`src/rtl/pipe_trace_monitor.sv`:
```
// Writeback trace buffer with halt detection and free-running cycle counter.
// Optional macro TRACE_FILTER_EN drops writebacks to register 0 from the trace.
module pipe_trace_monitor #(
    parameter int DATA_W      = 32,
    parameter int DEPTH       = 16,
    parameter int WRAP        = 0,
    parameter int HALT_CYCLES = 8
) (
    input  logic                       Clk,
    input  logic                       Rst,
    input  logic [DATA_W-1:0]          pc_in,
    input  logic                       wb_en,
    input  logic [4:0]                 wb_reg,
    input  logic [DATA_W-1:0]          wb_data,
    input  logic                       clr,
    input  logic                       rd_ack,
    output logic                       rd_valid,
    output logic [DATA_W-1:0]          rd_pc,
    output logic [4:0]                 rd_reg,
    output logic [DATA_W-1:0]          rd_data,
    output logic [$clog2(DEPTH):0]     count,
    output logic                       overflow,
    output logic                       halted,
    output logic [31:0]                cycles
);

    localparam int AW = $clog2(DEPTH);
    localparam int CW = AW + 1;
    localparam int RW = $clog2(HALT_CYCLES) + 1;
    localparam logic [RW-1:0] RUN_MAX = RW'(HALT_CYCLES - 1);
    localparam logic [CW-1:0] FULL_CNT = CW'(DEPTH);
    localparam bit WRAP_EN = (WRAP != 0);

    logic [AW-1:0]     wr_ptr_q, wr_ptr_d;
    logic [AW-1:0]     rd_ptr_q, rd_ptr_d;
    logic [CW-1:0]     count_q, count_d;
    logic              overflow_q, overflow_d;
    logic              halted_q, halted_d;
    logic [31:0]       cycles_q, cycles_d;
    logic [RW-1:0]     run_q, run_d;
    logic [DATA_W-1:0] prev_pc_q, prev_pc_d;

    logic [DATA_W-1:0] pc_mem   [DEPTH];
    logic [4:0]        reg_mem  [DEPTH];
    logic [DATA_W-1:0] data_mem [DEPTH];

    logic filt_pass;
    logic cap;
    logic pop;
    logic full;
    logic wr_en;
    logic rd_adv;

`ifdef TRACE_FILTER_EN
    assign filt_pass = (wb_reg != 5'd0);
`else
    assign filt_pass = 1'b1;
`endif

    always_comb begin
        cap    = wb_en & ~halted_q & filt_pass;
        pop    = rd_ack & (count_q != '0);
        full   = (count_q == FULL_CNT);
        // A full buffer still accepts a capture when a pop frees a slot, or in wrap mode.
        wr_en  = cap & (pop | ~full | WRAP_EN);
        rd_adv = pop | (cap & full & WRAP_EN);
    end

    always_comb begin
        wr_ptr_d   = wr_ptr_q;
        rd_ptr_d   = rd_ptr_q;
        count_d    = count_q;
        overflow_d = overflow_q;
        halted_d   = halted_q;
        cycles_d   = cycles_q;
        run_d      = run_q;
        prev_pc_d  = pc_in;

        if (wr_en) begin
            wr_ptr_d = wr_ptr_q + 1'b1;
        end
        if (rd_adv) begin
            rd_ptr_d = rd_ptr_q + 1'b1;
        end

        if (cap && !pop && !full) begin
            count_d = count_q + 1'b1;
        end else if (pop && !cap) begin
            count_d = count_q - 1'b1;
        end

        if (pc_in == prev_pc_q) begin
            run_d = (run_q == RUN_MAX) ? run_q : run_q + 1'b1;
        end else begin
            run_d = '0;
        end

        overflow_d = overflow_q | (cap & full & ~pop);
        halted_d   = halted_q | (run_d == RUN_MAX);
        if (!halted_q && cycles_q != 32'hFFFF_FFFF) begin
            cycles_d = cycles_q + 32'd1;
        end

        // Clear wins over every sticky status update on the same edge.
        if (clr) begin
            overflow_d = 1'b0;
            halted_d   = 1'b0;
            cycles_d   = '0;
            run_d      = '0;
        end
    end

    always_ff @(posedge Clk or posedge Rst) begin
        if (Rst) begin
            wr_ptr_q   <= '0;
            rd_ptr_q   <= '0;
            count_q    <= '0;
            overflow_q <= 1'b0;
            halted_q   <= 1'b0;
            cycles_q   <= '0;
            run_q      <= '0;
            prev_pc_q  <= '0;
        end else begin
            wr_ptr_q   <= wr_ptr_d;
            rd_ptr_q   <= rd_ptr_d;
            count_q    <= count_d;
            overflow_q <= overflow_d;
            halted_q   <= halted_d;
            cycles_q   <= cycles_d;
            run_q      <= run_d;
            prev_pc_q  <= prev_pc_d;
        end
    end

    always_ff @(posedge Clk) begin
        if (wr_en) begin
            pc_mem[wr_ptr_q]   <= pc_in;
            reg_mem[wr_ptr_q]  <= wb_reg;
            data_mem[wr_ptr_q] <= wb_data;
        end
    end

    // Gating on rd_valid keeps the head fields at zero while empty or in reset.
    assign rd_valid = (count_q != '0);
    assign rd_pc    = rd_valid ? pc_mem[rd_ptr_q]   : '0;
    assign rd_reg   = rd_valid ? reg_mem[rd_ptr_q]  : '0;
    assign rd_data  = rd_valid ? data_mem[rd_ptr_q] : '0;
    assign count    = count_q;
    assign overflow = overflow_q;
    assign halted   = halted_q;
    assign cycles   = cycles_q;

endmodule

```
`config.mk`:
```
export PLATFORM = ihp-sg13g2
export DESIGN_NAME = pipe_trace_monitor
export DESIGN_NICKNAME = d
export VERILOG_FILES = /design/src/rtl/pipe_trace_monitor.sv
export SDC_FILE = /design/constraint.sdc
export NUM_CORES = 1
export LEC_CHECK = 0
export BUFFER_PORTS_ARGS = -buffer_cell sg13g2_buf_2
export CAP_MARGIN = 20
export CORE_ASPECT_RATIO = 0.7
export CORE_MARGIN = 20
export CORE_UTILIZATION = 45
export CTS_BUF_LIST = sg13g2_buf_16
export CTS_CLUSTER_DIAMETER = 60
export CTS_CLUSTER_SIZE = 4
export DETAILED_ROUTE_END_ITERATION = 7
export GPL_TIMING_DRIVEN = 0
export PLACE_DENSITY = 0.72
export SKIP_CTS_REPAIR_TIMING = 1
export SLEW_MARGIN = 10
export SYNTH_ARGS = -nofsm -noshare
export SYNTH_HDL_FRONTEND = slang
export SYNTH_SLANG_ARGS = --single-unit
export TNS_END_PERCENT = 100
```
`constraint.sdc`:
```
create_clock -name Clk -period 6.1 [get_ports Clk]
set_input_delay 0.915 -clock Clk [delete_from_list [all_inputs] [get_ports Clk]]
set_output_delay 0.915 -clock Clk [all_outputs]
set_load 0.005 [all_outputs]
```
# ---- Word-level counts from Yosys, hierarchy flattened
# Memories as Yosys holds them, arrays and structs flattened.
# Index checks and enable logic that the tools add are counted.
dict set report word_totals {
  register_bits 83
  mem_bits_rw 1104
  out_inout_bits 109
  word_cells 58
  mem_count 3
}
dict set report classes {
  addsub 6
  n_eq_ne 5
  mux 14
  bitwise 11
  reduce_logical 11
}
# memory words width rd rd_clocked_by_memory_dff write_ports line
set mem_list {}
lappend mem_list {data_mem 16 32 1 0 1 45} ;# logic [DATA_W-1:0] data_mem [DEPTH];
lappend mem_list {pc_mem 16 32 1 0 1 43} ;# logic [DATA_W-1:0] pc_mem [DEPTH];
lappend mem_list {reg_mem 16 5 1 0 1 44} ;# logic [4:0] reg_mem [DEPTH];
# op count
set ops {}
lappend ops {{32-bit 2-to-1 mux} 4}
lappend ops {{32-bit by 1-bit adder with 32-bit output (second input constant)} 1}
lappend ops {{32-bit == test} 1}
lappend ops {{32-bit inequality test (second input constant)} 1}
lappend ops {{5-bit 2-to-1 mux} 3}
lappend ops {{4-bit by 1-bit adder with 4-bit output (second input constant)} 3}
lappend ops {{4-bit 2-to-1 mux} 3}
lappend ops {{4-bit by 3-bit == test with 1-bit output (second input constant)} 2}
lappend ops {{5-bit by 1-bit adder with 5-bit output (second input constant)} 1}
lappend ops {{1-bit AND} 5}
lappend ops {{5-bit == test (second input constant)} 1}
lappend ops {{5-bit nonzero test} 1}
lappend ops {{5-bit by 1-bit subtractor with 5-bit output (second input constant)} 1}
lappend ops {{1-bit logical AND} 4}
lappend ops {{1-bit logical NOT} 4}
lappend ops {{1-bit 2-to-1 mux} 4}
lappend ops {{2-bit nonzero test} 2}
lappend ops {{1-bit NOT} 3}
lappend ops {{1-bit OR} 3}

# ---- Logic depth before layout (Yosys ltp)
# Gate-level depths: netlist of run 1.
dict set report depth {
  word_depth 6
  ltp_mapped 10
}

# ---- Worst setup path before layout of run 1
# OpenSTA, ideal clock, no wires.
dict set report synth_path {
  path_kind {register -> output}
  startpoint {register rd_ptr_q[0]}
  endpoint {output port rd_data[25]}
  arrival_time_ns 1.150
  required_time_ns 5.185
  slack_ns 4.035
  path_stages_with_launch 7
  cell_sequence {dfrbpq_1 buf_1 buf_2 buf_1 mux4_1 mux4_1 and2_1}
}
dict set report synth_between {
  elab_chain_len 2
}
# element line
set synth_lines {}
lappend synth_lines {{from (decl)} 35} ;# logic [AW-1:0] rd_ptr_q, rd_ptr_d;
lappend synth_lines {{from (signal assigned)} 125} ;# rd_ptr_q <= rd_ptr_d;
lappend synth_lines {{memory read 16 x 32 bit} n/a}
lappend synth_lines {{32-bit 2-to-1 mux} 147} ;# assign rd_data = rd_valid ? data_mem[rd_ptr_q] : '0;
lappend synth_lines {{to (decl)} 20} ;# output logic [DATA_W-1:0] rd_data,
# No other way between the ends.

# ---- Worst setup path after layout of run 1
dict set report layout_path {
  startpoint {register rd_ptr_q[1]}
  endpoint {output port rd_data[27]}
}
# The elaborated chain is that of the path after synthesis.

==> results of run 1 <==
-- cell type report --
type                    instances  area, um2  share of cell area, %
repair buffers                423       3329                  2.572
tie cells                    1104       8012                  6.189
clock inverters                 3      19.96                0.01542
inverters                      14      76.20                0.05886
clock buffers                 401      18190                  14.05
multi-input cells            1806      36870                  28.48
flip-flops and latches       1187      58150                  44.91
plain buffers                 406       4826                  3.728
-- worst paths after layout --
| kind | startpoint | endpoint | slack [ns] | cells after the start |
|---|---|---|---|---|
| hold / removal | run_q[3] | run_q[3] | 0.30 | 2 |
| max in group asynchronous | Rst | cycles[7] | 4.10 | 6 |
| min in group asynchronous | Rst | halted | 1.23 | 3 |
| setup reg to reg | count[0] | data_mem[15][23] | 3.44 | 12 |
| setup / recovery | rd_ptr_q[1] | rd_data[27] | 2.48 | 10 |
| hold reg to reg | run_q[3] | run_q[3] | 0.30 | 2 |
-- critical path, cell delays in order, from the launching register on --
cell and delay [ns]:
sg13g2_dfrbpq_1 0.16, sg13g2_buf_1 0.07, sg13g2_buf_1 0.31, sg13g2_buf_2 0.23, sg13g2_buf_1 0.35, sg13g2_buf_2 0.21, sg13g2_buf_1 0.31, sg13g2_mux4_1 0.25
sg13g2_mux4_1 0.22, sg13g2_and2_1 0.09, sg13g2_buf_2 0.08
-- metal layers --
layer	part of all wire [%]	global-route usage (%)	vias up
Metal3	51	20.31	338
Metal5	0.17	0.05783	-
Metal4	1.4	0.1780	13
Metal1	-	-	16660
Metal2	47	22.40	15460
-- kinds of logic after synthesis --
kind of cell              Yosys count  synth area share (%)
muxes                            1464                 33.47
and+or+nand+nor                   257                 2.388
AOI/OAI and AO/OA                  39                0.3667
other                               1              0.007263
buffers and inverters             420                 4.906
DFF                              1187                 58.19
xor gates and xnor gates           46                0.6682
-- placed cells by master, fill, tap and decap left out, types with 3 or more instances in the layout --
cell,n
sg13g2_a21oi_1,21
sg13g2_and2_1,74
sg13g2_buf_1,497
sg13g2_buf_16,411
sg13g2_buf_2,193
sg13g2_buf_4,77
sg13g2_buf_8,52
sg13g2_dfrbpq_1,1187
sg13g2_inv_1,15
sg13g2_mux2_1,1119
sg13g2_mux4_1,345
sg13g2_nand2_1,28
sg13g2_nand2b_1,8
sg13g2_nand3_1,20
sg13g2_nand4_1,15
sg13g2_nor2_1,34
sg13g2_nor2b_1,22
sg13g2_nor3_1,21
sg13g2_nor4_1,11
sg13g2_nor4_2,4
sg13g2_o21ai_1,15
sg13g2_or3_1,8
sg13g2_tiehi,1104
sg13g2_xnor2_1,43
sg13g2_xor2_1,3
-- state kept, by name (all words and copies together), names as in the netlist --
| register | cells |
|---|---|
| wr_ptr_q | 4 |
| run_q | 4 |
| count | 5 |
| reg_mem | 80 |
| prev_pc_q | 32 |
| data_mem | 512 |
| rd_ptr_q | 4 |
| cycles | 32 |
| overflow | 1 |
| halted | 1 |
| pc_mem | 512 |
-- synth_stat cells, drive strengths merged --
cell,n,area [um2]
mux2,1119,20300
nor3,21,190.5
dfrbpq,1187,58150
nand3,20,181.4
nand3b,2,25.40
and3,2,25.40
a221oi,1,14.52
nand2,29,214.1
and2,74,671.3
o21ai,15,136.1
xnor2,43,624.2
nor2b,22,199.6
or4,2,29.03
or3,8,101.6
xor2,3,43.55
nor4,15,206.8
and4,2,29.03
a21oi,22,205.0
or2,2,18.14
a22oi,1,10.85
nand2b,8,72.58
mux4,345,13150
nand4,15,163.3
nor2,35,257.6
buf,406,4826
tiehi,1,7.258
inv,14,76.20
-- metrics by stage --
stage               hold slack [ns]  instance area [um2]
finish                       0.2980               129500
global route                 0.3197               129500
CTS                          0.2994               129500
detailed placement           0.2934               111300
global placement             0.2749               109200
floorplan                    0.2630               107900
-- report_power, final --
part           switching (mW)  internal [mW]  total (mW)
clock                    3.39           9.52        12.9
sequential               1.23           15.4        16.6
combinational            3.71           5.70        9.40
total                    8.33           30.6        38.9
==> results.rst, run 1 <==
.. list-table::
   :header-rows: 1

   * - Metric
     - Value
   * - Required time worst endpoint
     - 5.18 ns
   * - Number of synthesis warnings
     - 1
   * - Die height
     - 434.3 um
   * - Final period utilization
     - 59.43%
   * - Setup-failing EPs final
     - 0
   * - DR iter-0 viols
     - 1246
   * - Critical path endpoint category
     - output pin
   * - Worst slack, placed
     - 2.908 ns
   * - Setup repair after global routing missed its margin
     - no
   * - Maximum clock frequency
     - 275.9 MHz
   * - Data arrival, critical path
     - 2.71 ns
   * - Classification of the worst-slack hold path
     - flop to flop
   * - Number of inserted diodes
     - 0
   * - Maximum number of pins on one net before global-route repair
     - 17
   * - Starting utilization of the core area
     - 45.58%
   * - Crit path max fanout
     - 8
   * - Final Worst Setup Slack
     - 2.475 ns
   * - Synthesized instance count
     - 3414
   * - Setup Skew
     - 0.02323 ns
   * - Pins over their fanout limit
     - 1
   * - Insertion delay of the later-clocked pin in the worst-skew pair
     - 0.44 ns
   * - Slew Limit Fails
     - 0
   * - Unique masters post-synth
     - 35
   * - Wire length the detailed router placed on Metal2
     - 104.0 mm
   * - Power density over the cells
     - 300.7 nW/um2
   * - Proportion of layout cells with a drive suffix above 1
     - 13.88%
   * - Tap Cells
     - 0
   * - Count of vias placed by the detailed router
     - 32470
   * - Drt via density
     - 6.077
   * - Horizontal extent of the die
     - 603.2 um
   * - Clock root buffer
     - sg13g2_buf_16
   * - Sum of negative setup slack
     - 0 ns
   * - PnR Total Power
     - 38.94 mW
   * - Clock Path Buffers
     - 4
   * - Cell Area, Synth
     - 99930 um2
   * - Final-layout fill cell count
     - 9860
   * - Synthesis-to-finish area growth
     - 29.57%
   * - Dpl cells
     - 4940
   * - Buffers added on ports
     - 143
   * - Worst supply voltage drop on vdd
     - 4644 uV
   * - CTS HTree Levels
     - 6
   * - Antenna violations before repair
     - 4
   * - DRC
     - 0
   * - Row Count
     - 103
   * - # Max-Cap Violations
     - 0
   * - Startpoint class of the critical path
     - flop
   * - Worst Path Class, Setup
     - flop to output pin
   * - Min Tclk post-route
     - 3.625 ns
   * - TritonCTS clock tree
     - done
   * - Top-level port count
     - 183
   * - Count of state elements after synthesis
     - 1187
   * - Drt first pass iters
     - 4
   * - Number of sinks handled by clock tree synthesis
     - 1187
   * - Run status
     - complete, but fails checks
   * - Core Area
     - 219200 um2
   * - Overall routing resource usage
     - 10.71%
   * - Antenna violation net count after detailed routing
     - 0
   * - WL per Instance
     - 41.44 um
   * - Total congestion overflow after global routing
     - 0
   * - Final hold violation count
     - 0
   * - Sequential element share of the synthesized area
     - 58.19%
   * - Overall die area
     - 262000 um2
   * - Metal4 WL post-DR
     - 3.178 mm
   * - Detail Route Metal3 WL
     - 113.9 mm
   * - P_leak
     - 6885 nW
   * - Final nets
     - 5395
   * - Clock-pin transition on the worst setup and hold timing paths
     - 0.02 ns
   * - Worst Max-Slew Pin Slew
     - 0.8899 ns
   * - Violated checks
     - fanout limit
   * - DP HPWL
     - 161.4 mm
   * - Headroom to the max-slew limit
     - 64.51%
   * - Syn_area_per_cell
     - 29.27 um2
   * - Drt total wl
     - 221.5 mm
   * - Wire length of the first global-routing pass
     - 315.0 mm
   * - Core Util, Final
     - 59.06%
   * - Number of clock buffers inserted by TritonCTS
     - 379
   * - Global placement routability congestion
     - 0.4626
   * - Number of standard cells in the final layout excluding fillers
     - 5344
   * - Via count of the first global-routing pass
     - 36120
Power figures use the tool's default switching activity.
==> inputs of run 2 (changes only) <==
PLACE_DENSITY = 0.75   (was 0.72)
clock period = 2.9 ns   (was 6.1 ns; I/O delays follow)
==> run 2 against run 1 <==
The run still ends with fanout limit unresolved. Clock power rose by 110%. Sequential power up 110%. Worst setup slack worse by 2.3 ns. Wire length is 0.74% lower. Die area is the same. Final cell count rose by 0.30%. Via count rose by 0.63%. Global-route usage down 0.10 points. Register-to-register slack got worse by 3.0 ns. Count of clock-buffer cells in the layout did not move.
==> results.rst, run 2 (synthesized netlist as in run 1, its figures left out) <==
.. list-table::
   :header-rows: 1

   * - Metric
     - Value
   * - Horizontal extent of the die
     - 603.2 um
   * - Antenna violations before repair
     - 3
   * - Maximum number of pins on one net before global-route repair
     - 17
   * - Sequential share of power
     - 42.7%
   * - Headroom to the max-slew limit
     - 78.08%
   * - Row Count
     - 103
   * - Worst Max-Slew Pin Slew
     - 0.5496 ns
   * - Reg2reg path depth
     - 12
   * - Worst slack, placed
     - 0.1992 ns
   * - Number of sinks handled by clock tree synthesis
     - 1187
   * - Final period utilization
     - 94.56%
   * - Final Worst Setup Slack
     - 0.1578 ns
   * - Startpoint class of the critical path
     - flop
   * - DRC
     - 0
   * - Proportion of layout cells with a drive suffix above 1
     - 14.76%
   * - # Max-Cap Violations
     - 0
   * - Finished Cell Area
     - 129800 um2
   * - TritonCTS clock tree
     - done
   * - Switching part of the total power
     - 21.42%
   * - Clock Path Buffers
     - 4
   * - CTS HTree Levels
     - 6
   * - Pins over their fanout limit
     - 1
   * - Antenna violation net count after detailed routing
     - 0
   * - Overall die area
     - 262000 um2
   * - Synthesis-to-finish area growth
     - 29.91%
   * - Number of clock buffers inserted by TritonCTS
     - 379
   * - Tap Cells
     - 0
   * - Critical path endpoint category
     - output pin
   * - Worst-case register-to-register setup slack
     - 0.41 ns
   * - P_leak
     - 6876 nW
   * - Int Pwr
     - 64.34 mW
   * - Final-layout fill cell count
     - 9824
   * - PnR Total Power
     - 81.88 mW
   * - Maximum clock frequency
     - 364.7 MHz
   * - Sum of negative setup slack
     - 0 ns
   * - Fraction of power consumed by the clock network
     - 33.2%
   * - Crit path max fanout
     - 8
   * - Hold Path Depth
     - 1
   * - Classification of the worst-slack hold path
     - primary input to flop
   * - Slew Limit Fails
     - 0
   * - Overall routing resource usage
     - 10.61%
   * - Number of inserted diodes
     - 0
   * - Largest registers
     - data_mem x512, pc_mem x512, reg_mem x80
   * - Buffers added on ports
     - 143
   * - Top-level port count
     - 183
   * - Min Tclk post-route
     - 2.742 ns
   * - Data arrival, critical path
     - 2.31 ns
   * - Switching power of the nets
     - 17.54 mW
   * - Wire length of the first global-routing pass
     - 313.1 mm
   * - Dpl cells
     - 4940
   * - Launch point of the worst reg-to-reg path
     - count[0]
   * - Worst Path Class, Setup
     - flop to output pin
   * - Setup-failing EPs final
     - 0
   * - Multi-input gate area
     - 36870 um2
   * - Hold path endpoint
     - prev_pc_q[29]
   * - Run status
     - complete, but fails checks
   * - Portion of total power attributed to combinational logic
     - 24.1%
   * - Die height
     - 434.3 um
   * - Most common library cell in the layout ignoring fill and taps
     - sg13g2_dfrbpq_1
   * - Violated checks
     - fanout limit
   * - Starting utilization of the core area
     - 45.58%
   * - Final nets
     - 5410
   * - Drt via density
     - 6.097
   * - WL per Instance
     - 41.01 um
   * - Core Area
     - 219200 um2
   * - Global placement routability congestion
     - 0.4625
   * - Total congestion overflow after global routing
     - 0
   * - DR iter-0 viols
     - 1427
   * - Total placed instance area
     - 111300 um2
   * - Via count of the first global-routing pass
     - 36060
   * - Drt first pass iters
     - 5
   * - Number of standard cells in the final layout excluding fillers
     - 5360
   * - Wire length the detailed router placed on Metal2
     - 105.1 mm
   * - Commonest non-fill, non-tap cells in the layout
     - 1187 x sg13g2_dfrbpq_1, 1119 x sg13g2_mux2_1, 1104 x sg13g2_tiehi
   * - Detail Route Metal3 WL
     - 111.6 mm
   * - Critical hold path startpoint
     - pc_in[29]
   * - DP HPWL
     - 161.5 mm
   * - Final hold violation count
     - 0
   * - Metal4 WL post-DR
     - 2.868 mm
   * - Worst supply voltage drop on vdd
     - 11050 uV
   * - Top routing layer in use
     - Metal5
   * - Power density over the cells
     - 630.8 nW/um2
   * - Setup repair after global routing missed its margin
     - no
   * - Drt total wl
     - 219.8 mm
   * - Sequential cell area
     - 58150 um2
   * - Count of vias placed by the detailed router
     - 32680
   * - Clock root buffer
     - sg13g2_buf_16
   * - Required time worst endpoint
     - 2.47 ns
   * - Clock-pin transition on the worst setup and hold timing paths
     - 0.02 ns
   * - Setup Skew
     - 0.01328 ns
   * - Capture instance of the worst register-to-register path
     - data_mem[14][25]
   * - Insertion delay of the later-clocked pin in the worst-skew pair
     - 0.43 ns
-- run 2: worst max-delay path by stage --
stage / to / startpoint / slack, ns / depth (start not counted)
after CTS: rd_data[27] / rd_ptr_q[1] / -0.31 / 10
final: rd_pc[14] / rd_ptr_q[0] / 0.16 / 8
after global routing: rd_pc[14] / rd_ptr_q[2] / 0.006 / 6
after detailed placement: data_mem[14][25] / rd_ack / 0.20 / 12
after floorplan: count[0] / Rst / 0.82 / 1
after global placement: prev_pc_q[7] / Rst / -0.25 / 2
-- run 2: final cells by class --
type                            instances  share of cell area, %
Tie cell                             1104                  6.172
Clock buffer                          401                  14.01
Buffer                                406                  3.728
Timing Repair Buffer                  438                  2.818
Multi-Input combinational cell       1806                  28.40
Clock inverter                          4                0.01817
Inverter                               14                0.05870
Sequential cell                      1187                  44.79
-- run 2: power groups by stage --
stage / sequential [mW] / combinational, mW / clock [mW]
2_1_floorplan: 34.0 / 14.1 / 0
3_3_place_gp: 34.8 / 18.8 / 0
3_5_place_dp: 35.0 / 19.7 / 0
4_1_cts: 34.9 / 19.9 / 27.1
5_1_grt: 35.5 / 21.1 / 27.9
6_report: 35.0 / 19.8 / 27.2
-- run 2: per-stage QoR --
step	hold WS, ns	utilization (%)
global placement	0.2745	49.83
detailed placement	0.2923	50.76
global route	0.0008993	59.22
CTS	-0.008619	59.06
floorplan	0.2630	-
finish	0.1037	59.22
-- run 2: critical path, cell delays in order (launching register included) --
cell and delay (ns):
sg13g2_dfrbpq_1 0.16, sg13g2_buf_1 0.11, sg13g2_buf_2 0.22, sg13g2_buf_2 0.18, sg13g2_buf_1 0.46, sg13g2_mux4_1 0.35
sg13g2_mux4_1 0.23, sg13g2_and2_1 0.10, sg13g2_buf_2 0.07
-- run 2: metal layers --
metal   GRT usage [%]  vias up
Metal1              -    16690
Metal2          22.61    15580
Metal3          19.85      397
Metal4        0.08119       11
Metal5        0.04755        -
==> inputs of run 3 (changes only) <==
CORE_ASPECT_RATIO = not set   (was 0.7)
==> run 3 against run 2 <==
Sequential share of layout area is essentially flat. Core utilization is essentially flat. Count of clock-buffer cells in the layout is the same. Clock power is essentially flat. Worst hold slack gained 0.0028 ns. Non-clock buffer count shrank 7. The flow still finishes with violations (fanout limit). Largest power group unchanged. First-iteration DRC count grew 23%. Via count grew 2.5%.
==> results.rst, run 3 (synthesized netlist as in run 1, its figures left out) <==
.. list-table::
   :header-rows: 1

   * - Metric
     - Value
   * - Run status
     - complete, but fails checks
   * - Violated checks
     - fanout limit
   * - Setup-failing EPs final
     - 0
   * - Drt first pass iters
     - 5
   * - Sequential cell area
     - 58150 um2
   * - Antenna violations before repair
     - 4
   * - Maximum clock frequency
     - 365.4 MHz
   * - Critical path's most frequent cell
     - sg13g2_buf_2
   * - Commonest non-fill, non-tap cells in the layout
     - 1187 x sg13g2_dfrbpq_1, 1119 x sg13g2_mux2_1, 1104 x sg13g2_tiehi
   * - Core Area
     - 218900 um2
   * - Final nets
     - 5405
   * - Critical path endpoint category
     - output pin
   * - Pins over their fanout limit
     - 1
   * - Starting utilization of the core area
     - 45.64%
   * - Classification of the worst-slack hold path
     - primary input to flop
   * - Overall routing resource usage
     - 10.74%
   * - Worst supply voltage drop on vdd
     - 16270 uV
   * - Finished Cell Area
     - 129700 um2
   * - Global placement routability congestion
     - 0.5081
   * - Clock root buffer
     - sg13g2_buf_16
   * - Drt via density
     - 6.255
   * - Number of standard cells in the final layout excluding fillers
     - 5358
   * - Clock-pin transition on the worst setup and hold timing paths
     - 0.02 ns
   * - Final Worst Setup Slack
     - 0.1631 ns
   * - Setup repair after global routing missed its margin
     - no
   * - Via count of the first global-routing pass
     - 35970
   * - Dpl cells
     - 4940
   * - Drt total wl
     - 222.5 mm
   * - CTS HTree Levels
     - 6
   * - # Max-Cap Violations
     - 0
   * - Min Tclk post-route
     - 2.737 ns
   * - Worst slack, placed
     - 0.1819 ns
   * - Number of clock buffers inserted by TritonCTS
     - 381
   * - Slew Limit Fails
     - 0
   * - Setup Skew
     - 0.01264 ns
   * - Row Count
     - 123
   * - WL per Instance
     - 41.53 um
   * - Worst-path cell chain
     - buf_1 > buf_2 > buf_2 > buf_1 > mux4_1 > mux4_1 > and2_1 > buf_2
   * - Count of vias placed by the detailed router
     - 33510
   * - Final hold violation count
     - 0
   * - Multi-input gate area
     - 36870 um2
   * - Synthesis-to-finish area growth
     - 29.82%
   * - Startpoint class of the critical path
     - flop
   * - Buffers added on ports
     - 143
   * - DR iter-0 viols
     - 1760
   * - Insertion delay of the later-clocked pin in the worst-skew pair
     - 0.43 ns
   * - Worst Path Class, Setup
     - flop to output pin
   * - Power density over the cells
     - 632.1 nW/um2
   * - Longest individual stage delay on the worst path
     - 0.41 ns
   * - Slowest cell on the critical path
     - sg13g2_buf_1
   * - Tap Cells
     - 0
   * - Wire length of the first global-routing pass
     - 316.0 mm
   * - Proportion of layout cells with a drive suffix above 1
     - 14.97%
   * - Core Util, Final
     - 59.25%
   * - Required time worst endpoint
     - 2.47 ns
   * - Sum of negative setup slack
     - 0 ns
   * - Final-layout fill cell count
     - 9738
   * - P_leak
     - 6880 nW
   * - Headroom to the max-slew limit
     - 79.66%
   * - Die height
     - 511.2 um
   * - Clock Path Buffers
     - 4
   * - Worst Max-Slew Pin Slew
     - 0.5101 ns
   * - Final period utilization
     - 94.38%
   * - Maximum number of pins on one net before global-route repair
     - 17
   * - DRC
     - 0
   * - TritonCTS clock tree
     - done
   * - Data arrival, critical path
     - 2.30 ns
   * - DP HPWL
     - 160.4 mm
   * - Antenna violation net count after detailed routing
     - 0
   * - Overall die area
     - 261400 um2
   * - Crit path max fanout
     - 8
   * - Largest registers
     - data_mem x512, pc_mem x512, reg_mem x80
   * - Horizontal extent of the die
     - 511.2 um
   * - Total placed instance area
     - 111300 um2
   * - Top-level port count
     - 183
   * - Number of sinks handled by clock tree synthesis
     - 1187
   * - Total congestion overflow after global routing
     - 0
   * - Most common library cell in the layout ignoring fill and taps
     - sg13g2_dfrbpq_1
run 3: final cells by class:
type	count	area share (%)
Buffer	406	3.730
Sequential cell	1187	44.83
Inverter	14	0.05874
Clock buffer	401	14.02
Timing Repair Buffer	431	2.723
Clock inverter	8	0.04056
Antenna cell	1	0.004196
Tie cell	1104	6.176
Multi-Input combinational cell	1806	28.42
run 3: path summary, 6_finish.rpt:
| check | start | to | slack [ns] | cells after the start |
|---|---|---|---|---|
| setup / recovery | rd_ptr_q[0] | rd_data[21] | 0.16 | 8 |
| hold / removal | pc_in[7] | prev_pc_q[7] | 0.11 | 1 |
| setup reg to reg | count[3] | pc_mem[0][25] | 0.41 | 13 |
| hold reg to reg | run_q[3] | run_q[3] | 0.30 | 2 |
| max in group asynchronous | Rst | cycles[16] | 1.30 | 7 |
| min in group asynchronous | Rst | wr_ptr_q[3] | 0.46 | 3 |
run 3: per-stage QoR:
step                power [mW]  hold slack [ns]
floorplan                48.13           0.2630
detailed placement       54.71           0.2924
global route             84.42        0.0002537
global placement         53.59           0.2759
finish                   82.00           0.1064
CTS                      82.03        -0.005154
run 3: power by group:
group          switching [mW]  internal (mW)  total, mW
sequential               2.60           32.4       35.0
clock                    7.14           20.0       27.2
combinational            7.93           11.9       19.9
total                    17.7           64.3       82.0
run 3: layer usage:
metal	vias to the layer above	wire [um]	part of all wire, %	GRT usage [%]
Metal2	16130	115500	52	25.62
Metal3	659	101400	46	17.81
Metal5	-	43	0.019	0
Metal4	6	5668	2.5	0.2313
Metal1	16720	-	-	-
run 3: critical path: cells and delay by family (launching register included):
kind          cells  cell delay [ns]
mux               2             0.57
buf+inv           5             1.02
flops             1             0.16
simple gates      1             0.12
